==> src/rtl/imem_arb_pkg.sv <==
// ============================================================================
// Module : imem_arb_pkg
// Brief  : Shared types and constants for the instruction-memory arbiter.
// Rev    : 1.0 - initial release
// ============================================================================
`default_nettype none

package imem_arb_pkg;

  typedef enum logic [1:0] {
    NORMAL = 2'd0,
    FORCE  = 2'd1,
    LOCKED = 2'd2
  } arb_state_t;

  typedef enum logic [1:0] {
    SRC_NONE = 2'd0,
    SRC_IF   = 2'd1,
    SRC_LD   = 2'd2
  } rsp_src_t;

  localparam int WORD_BYTES = 4;

endpackage

`default_nettype wire

==> src/rtl/arb_fair_counter.sv <==
// ============================================================================
// Module : arb_fair_counter
// Brief  : Saturating count of fetch grants won while the loader waits.
// Rev    : 1.0 - initial release
// ============================================================================
`default_nettype none

module arb_fair_counter #(
  parameter int FAIR_LIMIT = 4
) (
  input  logic clk,
  input  logic rst_n,
  input  logic inc,
  input  logic clr,
  output logic term
);

  logic [3:0] r_cnt;

  always_ff @(posedge clk) begin
    if (!rst_n) begin
      r_cnt <= 4'd0;
    end else if (clr) begin
      r_cnt <= 4'd0;
    end else if (inc && (r_cnt != 4'hF)) begin
      r_cnt <= r_cnt + 4'd1;
    end
  end

  // Terminal count: the grant made at this value is the last one fetch gets.
  assign term = (r_cnt == 4'(FAIR_LIMIT - 1));

endmodule

`default_nettype wire

==> src/rtl/imem_arbiter.sv <==
// ============================================================================
// Module : imem_arbiter
// Brief  : Fetch/loader arbiter for the single-port instruction memory.
//          Optional address checking enabled by IMEM_ARB_ADDR_CHECK_EN.
// Rev    : 1.0 - initial release
// ============================================================================
`default_nettype none

module imem_arbiter
  import imem_arb_pkg::*;
#(
  parameter int DEPTH_WORDS = 64,
  parameter int FAIR_LIMIT  = 4,
  localparam int AW         = $clog2(DEPTH_WORDS)
) (
  input  logic          clk,
  input  logic          rst_n,
  input  logic          if_req_valid,
  input  logic [31:0]   if_req_addr,
  output logic          if_req_ready,
  output logic          if_rsp_valid,
  output logic [31:0]   if_rsp_data,
  output logic          if_rsp_err,
  input  logic          ld_req_valid,
  input  logic          ld_req_we,
  input  logic [31:0]   ld_req_addr,
  input  logic [31:0]   ld_req_wdata,
  input  logic          ld_lock,
  output logic          ld_req_ready,
  output logic          ld_rsp_valid,
  output logic [31:0]   ld_rsp_data,
  output logic          ld_rsp_err,
  output logic          mem_en,
  output logic          mem_we,
  output logic [AW-1:0] mem_addr,
  output logic [31:0]   mem_wdata,
  input  logic [31:0]   mem_rdata
);

  arb_state_t  r_state, w_state_nxt;
  rsp_src_t    r_src;
  logic        r_we, r_err, r_live;
  logic        w_en, w_gnt_if, w_gnt_ld, w_gnt, w_bad, w_term;
  logic [31:0] w_sel_addr;
  logic        w_unused_bits;

  // r_live keeps every output quiet for the first cycle after reset release.
  assign w_en = rst_n & r_live;

  always_comb begin
    w_gnt_if = 1'b0;
    w_gnt_ld = 1'b0;
    if (w_en) begin
      case (r_state)
        NORMAL: begin
          w_gnt_if = if_req_valid;
          w_gnt_ld = !if_req_valid && ld_req_valid;
        end
        FORCE: begin
          w_gnt_ld = ld_req_valid;
          w_gnt_if = !ld_req_valid && if_req_valid;
        end
        LOCKED:  w_gnt_ld = ld_req_valid;
        default: ;
      endcase
    end
  end

  always_comb begin
    w_state_nxt = r_state;
    if (ld_lock) begin
      w_state_nxt = LOCKED;
    end else begin
      case (r_state)
        NORMAL:  if (w_gnt_if && ld_req_valid && w_term) w_state_nxt = FORCE;
        FORCE:   w_state_nxt = NORMAL;
        LOCKED:  w_state_nxt = NORMAL;
        default: w_state_nxt = NORMAL;
      endcase
    end
  end

  arb_fair_counter #(
    .FAIR_LIMIT (FAIR_LIMIT)
  ) u_fair_counter (
    .clk   (clk),
    .rst_n (rst_n),
    .inc   (w_gnt_if & ld_req_valid),
    .clr   (w_gnt_ld | ~ld_req_valid),
    .term  (w_term)
  );

  assign w_gnt      = w_gnt_if | w_gnt_ld;
  assign w_sel_addr = w_gnt_ld ? ld_req_addr : if_req_addr;

`ifdef IMEM_ARB_ADDR_CHECK_EN
  assign w_bad = w_gnt && ((w_sel_addr[1:0] != 2'b00) ||
                           (w_sel_addr >= 32'(DEPTH_WORDS * WORD_BYTES)));
`else
  assign w_bad = 1'b0;
`endif

  // Upper/lower address bits are intentionally dropped when wrapping.
  assign w_unused_bits = ^{if_req_addr, ld_req_addr};

  assign if_req_ready = w_gnt_if;
  assign ld_req_ready = w_gnt_ld;
  assign mem_en       = w_gnt & ~w_bad;
  assign mem_we       = w_gnt_ld & ld_req_we & ~w_bad;
  assign mem_addr     = w_gnt ? w_sel_addr[AW+1:2] : '0;
  assign mem_wdata    = mem_we ? ld_req_wdata : 32'd0;

  always_ff @(posedge clk) begin
    if (!rst_n) begin
      r_state <= NORMAL;
      r_src   <= SRC_NONE;
      r_we    <= 1'b0;
      r_err   <= 1'b0;
      r_live  <= 1'b0;
    end else begin
      r_state <= w_state_nxt;
      r_src   <= w_gnt_if ? SRC_IF : (w_gnt_ld ? SRC_LD : SRC_NONE);
      r_we    <= w_gnt_ld & ld_req_we;
      r_err   <= w_bad;
      r_live  <= 1'b1;
    end
  end

  // Gating with rst_n drops a response whose slot coincides with reset.
  assign if_rsp_valid = rst_n && (r_src == SRC_IF);
  assign ld_rsp_valid = rst_n && (r_src == SRC_LD);
  assign if_rsp_err   = if_rsp_valid & r_err;
  assign ld_rsp_err   = ld_rsp_valid & r_err;
  assign if_rsp_data  = (if_rsp_valid && !r_err) ? mem_rdata : 32'd0;
  assign ld_rsp_data  = (ld_rsp_valid && !r_err && !r_we) ? mem_rdata : 32'd0;

endmodule

`default_nettype wire

==> config.mk <==
export PLATFORM = asap7
export DESIGN_NAME = imem_arbiter
export DESIGN_NICKNAME = d
export VERILOG_FILES = /design/src/rtl/imem_arb_pkg.sv /design/src/rtl/arb_fair_counter.sv /design/src/rtl/imem_arbiter.sv
export SDC_FILE = /design/constraint.sdc
export NUM_CORES = 1
export LEC_CHECK = 0
export ABC_AREA = 1
export BUFFER_PORTS_ARGS = -buffer_cell BUFx2_ASAP7_75t_R
export CAP_MARGIN = 10
export CORE_MARGIN = 0.75
export CORE_UTILIZATION = 32
export CORNER = WC
export DETAILED_ROUTE_END_ITERATION = 16
export PLACE_DENSITY = 0.8
export SLEW_MARGIN = 20
export SYNTH_ARGS = -nofsm -noshare
export SYNTH_HDL_FRONTEND = slang
export SYNTH_SLANG_ARGS = --single-unit
==> constraint.sdc <==
# times in ps, capacitances in fF
create_clock -name clk -period 340 [get_ports clk]
set_clock_uncertainty 15 [all_clocks]
set_input_delay 68 -clock clk [delete_from_list [all_inputs] [get_ports clk]]
set_output_delay 68 -clock clk [all_outputs]
set_load 1 [all_outputs]
==> results of run 1 <==
[synthesized netlist by cell type]
cell	instances	share of area (%)
INVx3	1	0.30
XOR2x2	2	1.3
AND2x2	37	13
INVx2	4	0.95
AND3x1	37	13
AOI21x1	3	1.4
NOR2x2	1	0.59
BUFx3	1	0.36
OAI21x1	9	4.3
OR4x1	1	0.42
AO21x2	1	0.42
NOR3x1	1	0.65
OA21x2	1	0.42
AND3x4	32	27
NAND2x1	5	1.8
DFFHQNx1	10	12
TIELOx1	1	0.18
BUFx12f	4	4.3
AO21x1	1	0.36
INVx1	21	3.7
AND2x6	1	0.71
NOR2x1	7	2.5
NAND2x2	8	4.7
NAND3x1	3	2.0
BUFx2	13	3.9
[flip-flops by register name, summed over array words and instances (netlist names)]
| name | flops |
|---|---|
| r_src | 2 |
| u_fair_counter.r_cnt | 4 |
| r_we | 1 |
| r_state | 2 |
| r_live | 1 |
[timing repair]
item                       CTS  global route
resized for setup          232            24
setup endpoints to repair  109           113
pin swaps                   31            26
setup buffers                6             4
cloned                      16             0
[stage by stage]
| stage | utilization [%] | setup TNS [ps] | hold slack [ps] | cells |
|---|---|---|---|---|
| after CTS | 66.9 | -9061 | 25.9 | 490 |
| final | 68.5 | -9033 | 25.4 | 491 |
| after floorplan | - | -1494 | 37.0 | 206 |
| after detailed placement | 53.4 | -6464 | 83.7 | 465 |
| after global routing | 68.5 | -10640 | 24.1 | 491 |
| after global placement | 53.4 | -6110 | 82.5 | 465 |
[metal layers]
| metal | track usage, % | part of all wire, % | vias to the layer above |
|---|---|---|---|
| M1 | - | - | 1109 |
| M3 | 20.9 | 45 | 273 |
| M7 | 0 | 0 | - |
| M5 | 2.81 | 3.8 | 0 |
| M6 | 0 | 0 | 0 |
| M2 | 21.6 | 36 | 1435 |
| M4 | 6.48 | 15 | 57 |
[how the worst max path moves through the flow]
stage | to | from
floorplan | mem_wdata[28] | r_state[0]
global placement | mem_wdata[31] | r_state[0]
detailed placement | mem_wdata[31] | r_state[0]
CTS | mem_addr[2] | r_state[0]
global route | mem_addr[0] | r_state[1]
finish | mem_wdata[29] | r_state[0]
[layout make-up]
cell class | count | share of cell area [%]
Inverter | 26 | 2.42
Tie cell | 2 | 0.169
Timing Repair inverter | 1 | 0.113
Tap cell | 64 | 3.60
Clock buffer | 4 | 0.648
Sequential cell | 10 | 5.63
Timing Repair Buffer | 226 | 45.4
Multi-Input combinational cell | 158 | 42.0
[where the power goes]
| group | switching [mW] | internal [mW] |
|---|---|---|
| Sequential | 0.000346 | 0.0278 |
| Clock | 0.00983 | 0.0112 |
| Combinational | 0.0238 | 0.0305 |
[kinds of logic after synthesis]
group           share of synthesized area [%]
compound gates                           6.88
xor+xnor                                 1.31
buf+inv                                  13.5
flops                                    11.9
other cells                             0.178
simple gates                             66.3
==> summary.txt, run 1 <==
STA
  • Final Cycle Share: 137%
  • Tmin final: 465 ps
  • Final count of hold timing violations: 0
  • RSZ-0062 raised after global routing: yes
  • Pins Over Slew Limit: 0
  • Achievable frequency: 2150 MHz
  • Final worst setup slack: -125 ps
  • Final setup violation count: 114
  • Max-slew headroom: 76.3%
  • Worst slew pin tran: 75.9 ps

Worst setup path
  • Slowest stage delay, CP: 102 ps
  • Critical Path AT: 382 ps
  • Top delay family on crit path: simple AND/OR/NAND/NOR gates
  • Worst Setup Start Kind: register
  • Crit-path cells: INVx3, AO21x2, NOR2x2, AND2x6, AND3x4, BUFx6f
  • FF-to-FF Start: r_state[1]
  • Worst reg2reg endpoint: u_fair_counter.r_cnt[2]
  • Crit. path cell count: 6
  • Reg2Reg Setup Slack: -34 ps
  • Worst Setup End Kind: output port
  • Critical path buffer and inverter count: 2
  • Critical-path maximum fanout: 5
  • Crit Path Category: reg2out
  • Slowest CP cell: DFFHQNx1
  • CP required: 257 ps
  • Register-to-Register Path Depth: 10

Floorplanning
  • CORE AREA: 75.6 µm²
  • Chip height: 10.3 µm
  • Initial core utilization: 32.5%
  • Placement row count: 32
  • Die area: 105 µm²
  • Die X: 10.3 µm
  • # IOs: 244

Final layout
  • Final instance area: 51.8 µm²
  • Area growth, synth to finish: 111%
  • Leading cell type in the layout, fill and taps excluded: BUFx2
  • Fraction of layout cells with a size suffix above 1: 77.8%
  • Footprint of the multi-input gates: 21.7 µm²
  • Fillers: 312
  • Sequential Area: 2.92 µm²
  • Fin nets: 562
  • ANT cells: 0
  • Most frequent cells in the layout: BUFx2 (100), BUFx6f (76), BUFx3 (48)

Route
  • Final ANT Viol Nets: 0
  • # DRC: 0
  • Drt first pass iters: 3
  • Vias: 2874
  • Drt initial violations: 58
  • Vias per cell: 5.85
  • Final WL: 959 µm
  • M4 WL: 140 µm
  • M2 WL: 348 µm
  • WL M3: 434 µm
  • DR WL/cell: 1.95 µm

Run
  • Max-cap violations: 0

Min path
  • Hold depth: 2
  • Hold_sp: ld_lock
  • Hold/Removal Path Class: in2reg
  • Min-Delay Endpoint: r_state[1]

Clocking
  • H-tree Lvls: 1
  • Number of CTS-inserted buffers: 3
  • Clock-pin transition on the worst setup and hold timing paths: 31 ps
  • Clock sinks: 10
  • Max Root-Sink Buffers: 2
  • Hold Buf Count CTS: 0
  • TritonCTS clock tree: done
  • Worst-Skew Late Latency: 59 ps
  • CTS root buffer: BUFx2

Placed design
  • Placer Congestion: 0.545
  • DP Area: 40.4 µm²
  • Port Buffer Count: 189
  • DP Wirelength: 647 µm
  • Pre-CTS WS: -99.4 ps

Synth
  • Synth Cell Area: 24.6 µm²
  • Synth Instances: 205
  • Seq/Total Area, Yosys: 11.9%
  • Yosys cell types: 25
  • Mean Syn Cell Area: 0.120 µm²
  • Yosys reg bits: 10
  • Synth Warn #: 1

Global route
  • Vias in the first global route: 2890
  • Grt total ovfl: 0
  • First-pass GRT wire length: 1490 µm
  • Largest net degree at the start of global routing: 33
  • Global-route usage over all layers: 10.6%

Power
  • Lkg Pwr: 1260 nW
  • VDD IR-drop max: 785 µV
  • Total power per unit cell area: 2020 nW/µm²
  • Tot Pwr: 0.105 mW

Run status
  • Status: finished with violations
  • Violated checks: setup timing
No activity file was read; power rests on OpenSTA's default activity.
==> run 2, diff against run 1 <==
- REMOVE_ABC_BUFFERS: default -> 1
==> summary.txt, run 2 (same netlist as run 1, synthesis figures left out) <==
Floorplanning
  • Die area: 105 µm² (unchanged)
  • Chip height: 10.3 µm (unchanged)
  • CORE AREA: 75.6 µm² (unchanged)
  • Die X: 10.3 µm (unchanged)
  • Placement row count: 32 (unchanged)
  • # IOs: 244 (unchanged)
  • Initial core utilization: 32.5% (unchanged)

Final layout
  • Leading cell type in the layout, fill and taps excluded: BUFx2
  • Fin nets: 563 (+0.18%)
  • Cell Count, Final, Fillers Out: 492 (+0.20%)
  • Most frequent cells in the layout: BUFx2 (98), BUFx6f (81), BUFx3 (48)
  • ANT cells: 0 (unchanged)
  • Fillers: 313 (+0.32%)
  • Fraction of layout cells with a size suffix above 1: 78.3% (+0.52 points)
  • Area growth, synth to finish: 115%
  • Number of flip-flops under the largest register name: 4 (unchanged)
  • Largest Register: u_fair_counter.r_cnt
  • Final instance area: 52.8 µm² (+2.0%)
  • Top Registers: u_fair_counter.r_cnt: 4 flops, r_src: 2 flops, r_state: 2 flops

Power
  • Clock power share: 19.8% (-0.3 points)
  • Lkg Pwr: 1310 nW (+4.6%)
  • Total power per unit cell area: 2010 nW/µm² (-0.64%)
  • Internal: 0.0713 mW (+2.7%)
  • Switching fraction of total power: 31.6% (-0.92 points)
  • VDD IR-drop max: 927 µV (+18%)
  • NetSw: 0.0335 mW (-1.5%)
  • Sequential share of power: 26.6% (-0.3 points)
  • Comb pwr share: 53.7% (+0.7 points)
  • Tot Pwr: 0.106 mW (+1.3%)

Route
  • Final WL: 940 µm (-2.0%)
  • Vias per cell: 5.69 (-2.7%)
  • Final ANT Viol Nets: 0 (unchanged)
  • # DRC: 0 (unchanged)
  • Drt first pass iters: 3 (unchanged)
  • Vias: 2801 (-2.5%)
  • Drt initial violations: 35 (-40%)
  • DR WL/cell: 1.91 µm (-2.2%)

Clocking
  • Hold Buf Count CTS: 0 (unchanged)
  • Number of CTS-inserted buffers: 3 (unchanged)
  • H-tree Lvls: 1 (unchanged)
  • Clock-pin transition on the worst setup and hold timing paths: 31 ps (about the same)
  • CTS root buffer: BUFx2
  • Max Root-Sink Buffers: 2 (unchanged)
  • Worst-Skew Late Latency: 59 ps (about the same)
  • TritonCTS clock tree: done
  • Clock sinks: 10 (unchanged)

STA
  • Worst slew pin tran: 77.8 ps (+1.84 ps)
  • Achievable frequency: 2090 MHz (-2.7%)
  • Final worst setup slack: -138 ps (-12.9 ps)
  • Tmin final: 478 ps (+12.9 ps)
  • Final count of hold timing violations: 0 (unchanged)
  • Max-slew headroom: 75.7% (-0.57 points)
  • RSZ-0062 raised after global routing: yes
  • Final Cycle Share: 141% (+3.8 points)
  • Final setup violation count: 111 (-2.6%)
  • Setup_tns: -9666 ps (-632 ps)
  • Pins Over Slew Limit: 0 (unchanged)

Worst setup path
  • Worst Setup End Kind: output port
  • Critical Path End: mem_wdata[14]
  • FF-to-FF Start: r_state[0]
  • Critical Path AT: 395 ps (+13 ps)
  • Crit Path Category: reg2out
  • CP required: 257 ps (about the same)
  • Critical-path maximum fanout: 7 (+2)
  • CP Launch Point: r_state[0]
  • Reg2Reg Setup Slack: -5 ps (+29 ps)
  • Worst reg2reg endpoint: r_we
  • Register-to-Register Path Depth: 8 (-2)
  • Worst Setup Start Kind: register

Global route
  • First-pass GRT wire length: 1410 µm (-5.4%)
  • Largest net degree at the start of global routing: 33 (unchanged)
  • Vias in the first global route: 2844 (-1.6%)
  • Global-route usage over all layers: 10.0% (-0.63 points)
  • Grt total ovfl: 0 (unchanged)

Min path
  • Hold/Removal Path Class: in2reg
  • Hold_sp: ld_lock

Placed design
  • Cells after DPL: 470 (+1.1%)
  • Port Buffer Count: 189 (unchanged)
  • Placer Congestion: 0.559 (+2.6%)
  • DP Area: 41.1 µm² (+1.8%)
  • DP Wirelength: 642 µm (-0.82%)

Run status
  • Status: finished with violations
  • Violated checks: setup timing

Run
  • Max-cap violations: 0 (unchanged)
[run 2: changes by cell type in the layout (fill, tap and decap cells not counted)]
cell | previous run | this run
INVx1 | 20 | 19
BUFx4f | 1 | 2
BUFx6f | 76 | 81
BUFx2 | 100 | 98
BUFx12f | 4 | 9
AND2x4 | 37 | 33
NOR2x2 | 3 | 2
AND2x6 | 3 | 1
NOR3x1 | 1 | 0
NOR3x2 | 0 | 1
[run 2: metal layers]
metal,vias to the layer above,routed length [µm],track usage [%],part of all wire (%)
M1,1103,-,-,-
M2,1393,326,20.0,35
M3,261,432,20.2,46
M4,44,152,6.25,16
M5,0,29,2.19,3.1
M6,0,0,0,0
M7,-,0,0,0
[run 2: power groups by stage]
stage / Clock, mW / Combinational [mW] / Sequential (mW)
finish: 0.0210 / 0.0569 / 0.0282
global route: 0.0221 / 0.0592 / 0.0282
CTS: 0.0213 / 0.0520 / 0.0282
detailed placement: 0 / 0.0428 / 0.0291
global placement: 0 / 0.0423 / 0.0291
floorplan: 0 / 0.0143 / 0.0296
[run 2: worst min-delay path by stage]
| stage | end | slack [ps] | cells past startpoint |
|---|---|---|---|
| finish | r_state[1] | 26 | 2 |
| CTS | r_state[1] | 25 | 2 |
| global placement | u_fair_counter.r_cnt[3] | 83 | 3 |
| detailed placement | u_fair_counter.r_cnt[3] | 85 | 3 |
| floorplan | r_live | 37 | 0 |
| global route | r_state[1] | 24 | 2 |
[run 2: worst max-delay path, stage by stage, from the launching register on]
cell and delay (ps):
DFFHQNx1 103, NAND2x1 38, NOR2x1 31, INVx2 23
AND2x6 46, BUFx12f 32, AND3x4 37, BUFx6f 23
[run 2: cell type report]
cell class	instances	area, µm²	share of cell area [%]
flip-flops and latches	10	2.92	5.52
tie cells	2	0.0875	0.166
clock buffers	4	0.335	0.635
well taps	64	1.87	3.53
repair buffers	235	25.5	48.4
multi-input cells	151	20.8	39.4
inverters	26	1.27	2.40
[run 2: timing repair]
action	in CTS	in global routing
setup endpoints to repair	109	111
gates cloned	9	0
setup buffers	6	7
resized for setup	188	84
pin swaps	12	20
[run 2: per-stage QoR]
step	util [%]	worst slack, ps	hold WS (ps)
CTS	65.1	-139	25.4
finish	69.8	-138	26.2
floorplan	-	-68.6	37.0
global placement	54.4	-74.1	83.2
global route	69.8	-151	24.2
detailed placement	54.4	-84.7	84.6
==> run 3, diff against run 2 <==
- CELL_PAD_IN_SITES_DETAIL_PLACEMENT: default -> 0
- CELL_PAD_IN_SITES_GLOBAL_PLACEMENT: default -> 1
- CORE_UTILIZATION: 32 -> 20
- PLACE_DENSITY: 0.8 -> default
- PLACE_DENSITY_LB_ADDON: default -> 0.1
==> summary.txt, run 3 (same netlist as run 1, synthesis figures left out) <==
Clocking
  • Clock-pin transition on the worst setup and hold timing paths: 23 ps (-8 ps)
  • Worst-Skew Late Latency: 68 ps (+9 ps)
  • Number of CTS-inserted buffers: 3 (unchanged)
  • Hold Buf Count CTS: 0 (unchanged)
  • CTS root buffer: BUFx4
  • TritonCTS clock tree: done
  • Max Root-Sink Buffers: 2 (unchanged)
  • H-tree Lvls: 1 (unchanged)
  • Clock sinks: 10 (unchanged)

Run
  • Max-cap violations: 0 (unchanged)

Global route
  • Grt total ovfl: 0 (unchanged)
  • Vias in the first global route: 2766 (-2.7%)
  • Global-route usage over all layers: 6.42% (-3.6 points)
  • First-pass GRT wire length: 1360 µm (-3.7%)
  • Largest net degree at the start of global routing: 33 (unchanged)

Final layout
  • ANT cells: 0 (unchanged)
  • Largest Register: u_fair_counter.r_cnt
  • Fraction of layout cells with a size suffix above 1: 77.7% (-0.54 points)
  • Number of flip-flops under the largest register name: 4 (unchanged)
  • Leading cell type in the layout, fill and taps excluded: BUFx2
  • Fin nets: 566 (+0.53%)
  • Area growth, synth to finish: 111%
  • Fillers: 595 (+90%)
  • Most frequent cells in the layout: BUFx2 (119), BUFx6f (62), BUFx3 (47)
  • Cell Count, Final, Fillers Out: 511 (+3.9%)
  • Top Registers: u_fair_counter.r_cnt: 4 flops, r_src: 2 flops, r_state: 2 flops
  • Final instance area: 51.7 µm² (-2.0%)
  • Final core occ: 43.3% (-27 points)

Worst setup path
  • Crit Path Category: reg2out
  • CP required: 257 ps (about the same)
  • Critical-path maximum fanout: 7 (unchanged)
  • Worst Setup End Kind: output port
  • Critical Path AT: 408 ps (+13 ps)
  • Worst Setup Start Kind: register

Floorplanning
  • CORE AREA: 120 µm² (+58%)
  • Placement row count: 40 (+25%)
  • Initial core utilization: 20.5% (-12 points)
  • Chip height: 12.6 µm (+23%)
  • # IOs: 244 (unchanged)
  • Die area: 158 µm² (+50%)
  • Die X: 12.6 µm (+23%)

Placed design
  • DP Wirelength: 658 µm (+2.5%)
  • DP Area: 41.7 µm² (+1.4%)
  • Cells after DPL: 488 (+3.8%)
  • Pre-CTS WS: -72.7 ps (+11.9 ps)
  • Port Buffer Count: 189 (unchanged)
  • Placer Congestion: 0.539 (-3.6%)

Min path
  • Hold/Removal Path Class: in2reg

Route
  • Drt first pass iters: 2 (-1)
  • Drt initial violations: 12 (-66%)
  • Final WL: 869 µm (-7.6%)
  • DR WL/cell: 1.70 µm (-11%)
  • # DRC: 0 (unchanged)
  • Vias: 2657 (-5.1%)
  • Vias per cell: 5.20 (-8.7%)
  • Final ANT Viol Nets: 0 (unchanged)

Power
  • Lkg Pwr: 1220 nW (-6.9%)
  • Total power per unit cell area: 2110 nW/µm² (+4.9%)
  • Tot Pwr: 0.109 mW (+2.8%)
  • VDD IR-drop max: 1430 µV (+54%)

STA
  • Final Cycle Share: 145% (+3.8 points)
  • Pins Over Slew Limit: 0 (unchanged)
  • Achievable frequency: 2040 MHz (-2.7%)
  • Tmin final: 491 ps (+13.0 ps)
  • Final worst setup slack: -151 ps (-13.0 ps)
  • RSZ-0062 raised after global routing: yes
  • Final setup violation count: 111 (unchanged)
  • Max-slew headroom: 74.9% (-0.83 points)
  • Setup_tns: -11072 ps (-1406 ps)
  • Final count of hold timing violations: 0 (unchanged)
  • Worst slew pin tran: 80.4 ps (+2.66 ps)
  • Hold Slack: 18.8 ps (-7.44 ps)

Run status
  • Status: finished with violations
  • Violated checks: setup timing
[run 3: routing by layer]
layer  wire length (µm)  up-vias  part of all wire (%)  global-route usage [%]
M1                    -     1108                     -                       -
M2                  308     1261                    35                    12.5
M3                  370      221                    43                    11.8
M4                  145       67                    17                    5.33
M5                   44        0                   5.1                    2.04
M6                    0        0                     0                       0
M7                    0        -                     0                       0
[run 3: path summary, 6_finish.rpt]
path | slack [ps] | from | cells past startpoint | end
setup / recovery | -151 | r_state[0] | 7 | mem_wdata[0]
hold / removal | 19 | ld_lock | 2 | r_state[1]
setup reg to reg | -12 | r_state[0] | 8 | r_we
hold reg to reg | 83 | u_fair_counter.r_cnt[3] | 3 | u_fair_counter.r_cnt[3]
[run 3: final cells by class]
type | instances | area (µm²) | area share [%]
Timing Repair Buffer | 239 | 24.4 | 47.2
Multi-Input combinational cell | 150 | 20.3 | 39.2
Sequential cell | 10 | 2.92 | 5.64
Tap cell | 80 | 2.33 | 4.51
Inverter | 26 | 1.24 | 2.40
Clock buffer | 4 | 0.423 | 0.818
Tie cell | 2 | 0.0875 | 0.169
[run 3: where the power goes]
part	switching, mW	total [mW]	internal [mW]
clock network	0.00995	0.0265	0.0165
registers	0.000361	0.0283	0.0279
logic	0.0219	0.0543	0.0312
[run 3: worst max-delay path, cell delays in order (launching register included)]
cell and delay (ps):
DFFHQNx1 99, NAND2x1 38, NOR2x1 28, INVx1 23
AND2x6 48, BUFx6f 37, AND3x4 36, BUFx2 28
[run 3: repair_timing]
| item | CTS | global route |
|---|---|---|
| pin swaps | 8 | 4 |
| endpoints found under the setup margin | 109 | 112 |
| gates cloned | 8 | 0 |
| setup buffers | 7 | 9 |
| resized for setup | 161 | 59 |
| hold endpoints to repair | 0 | 0 |
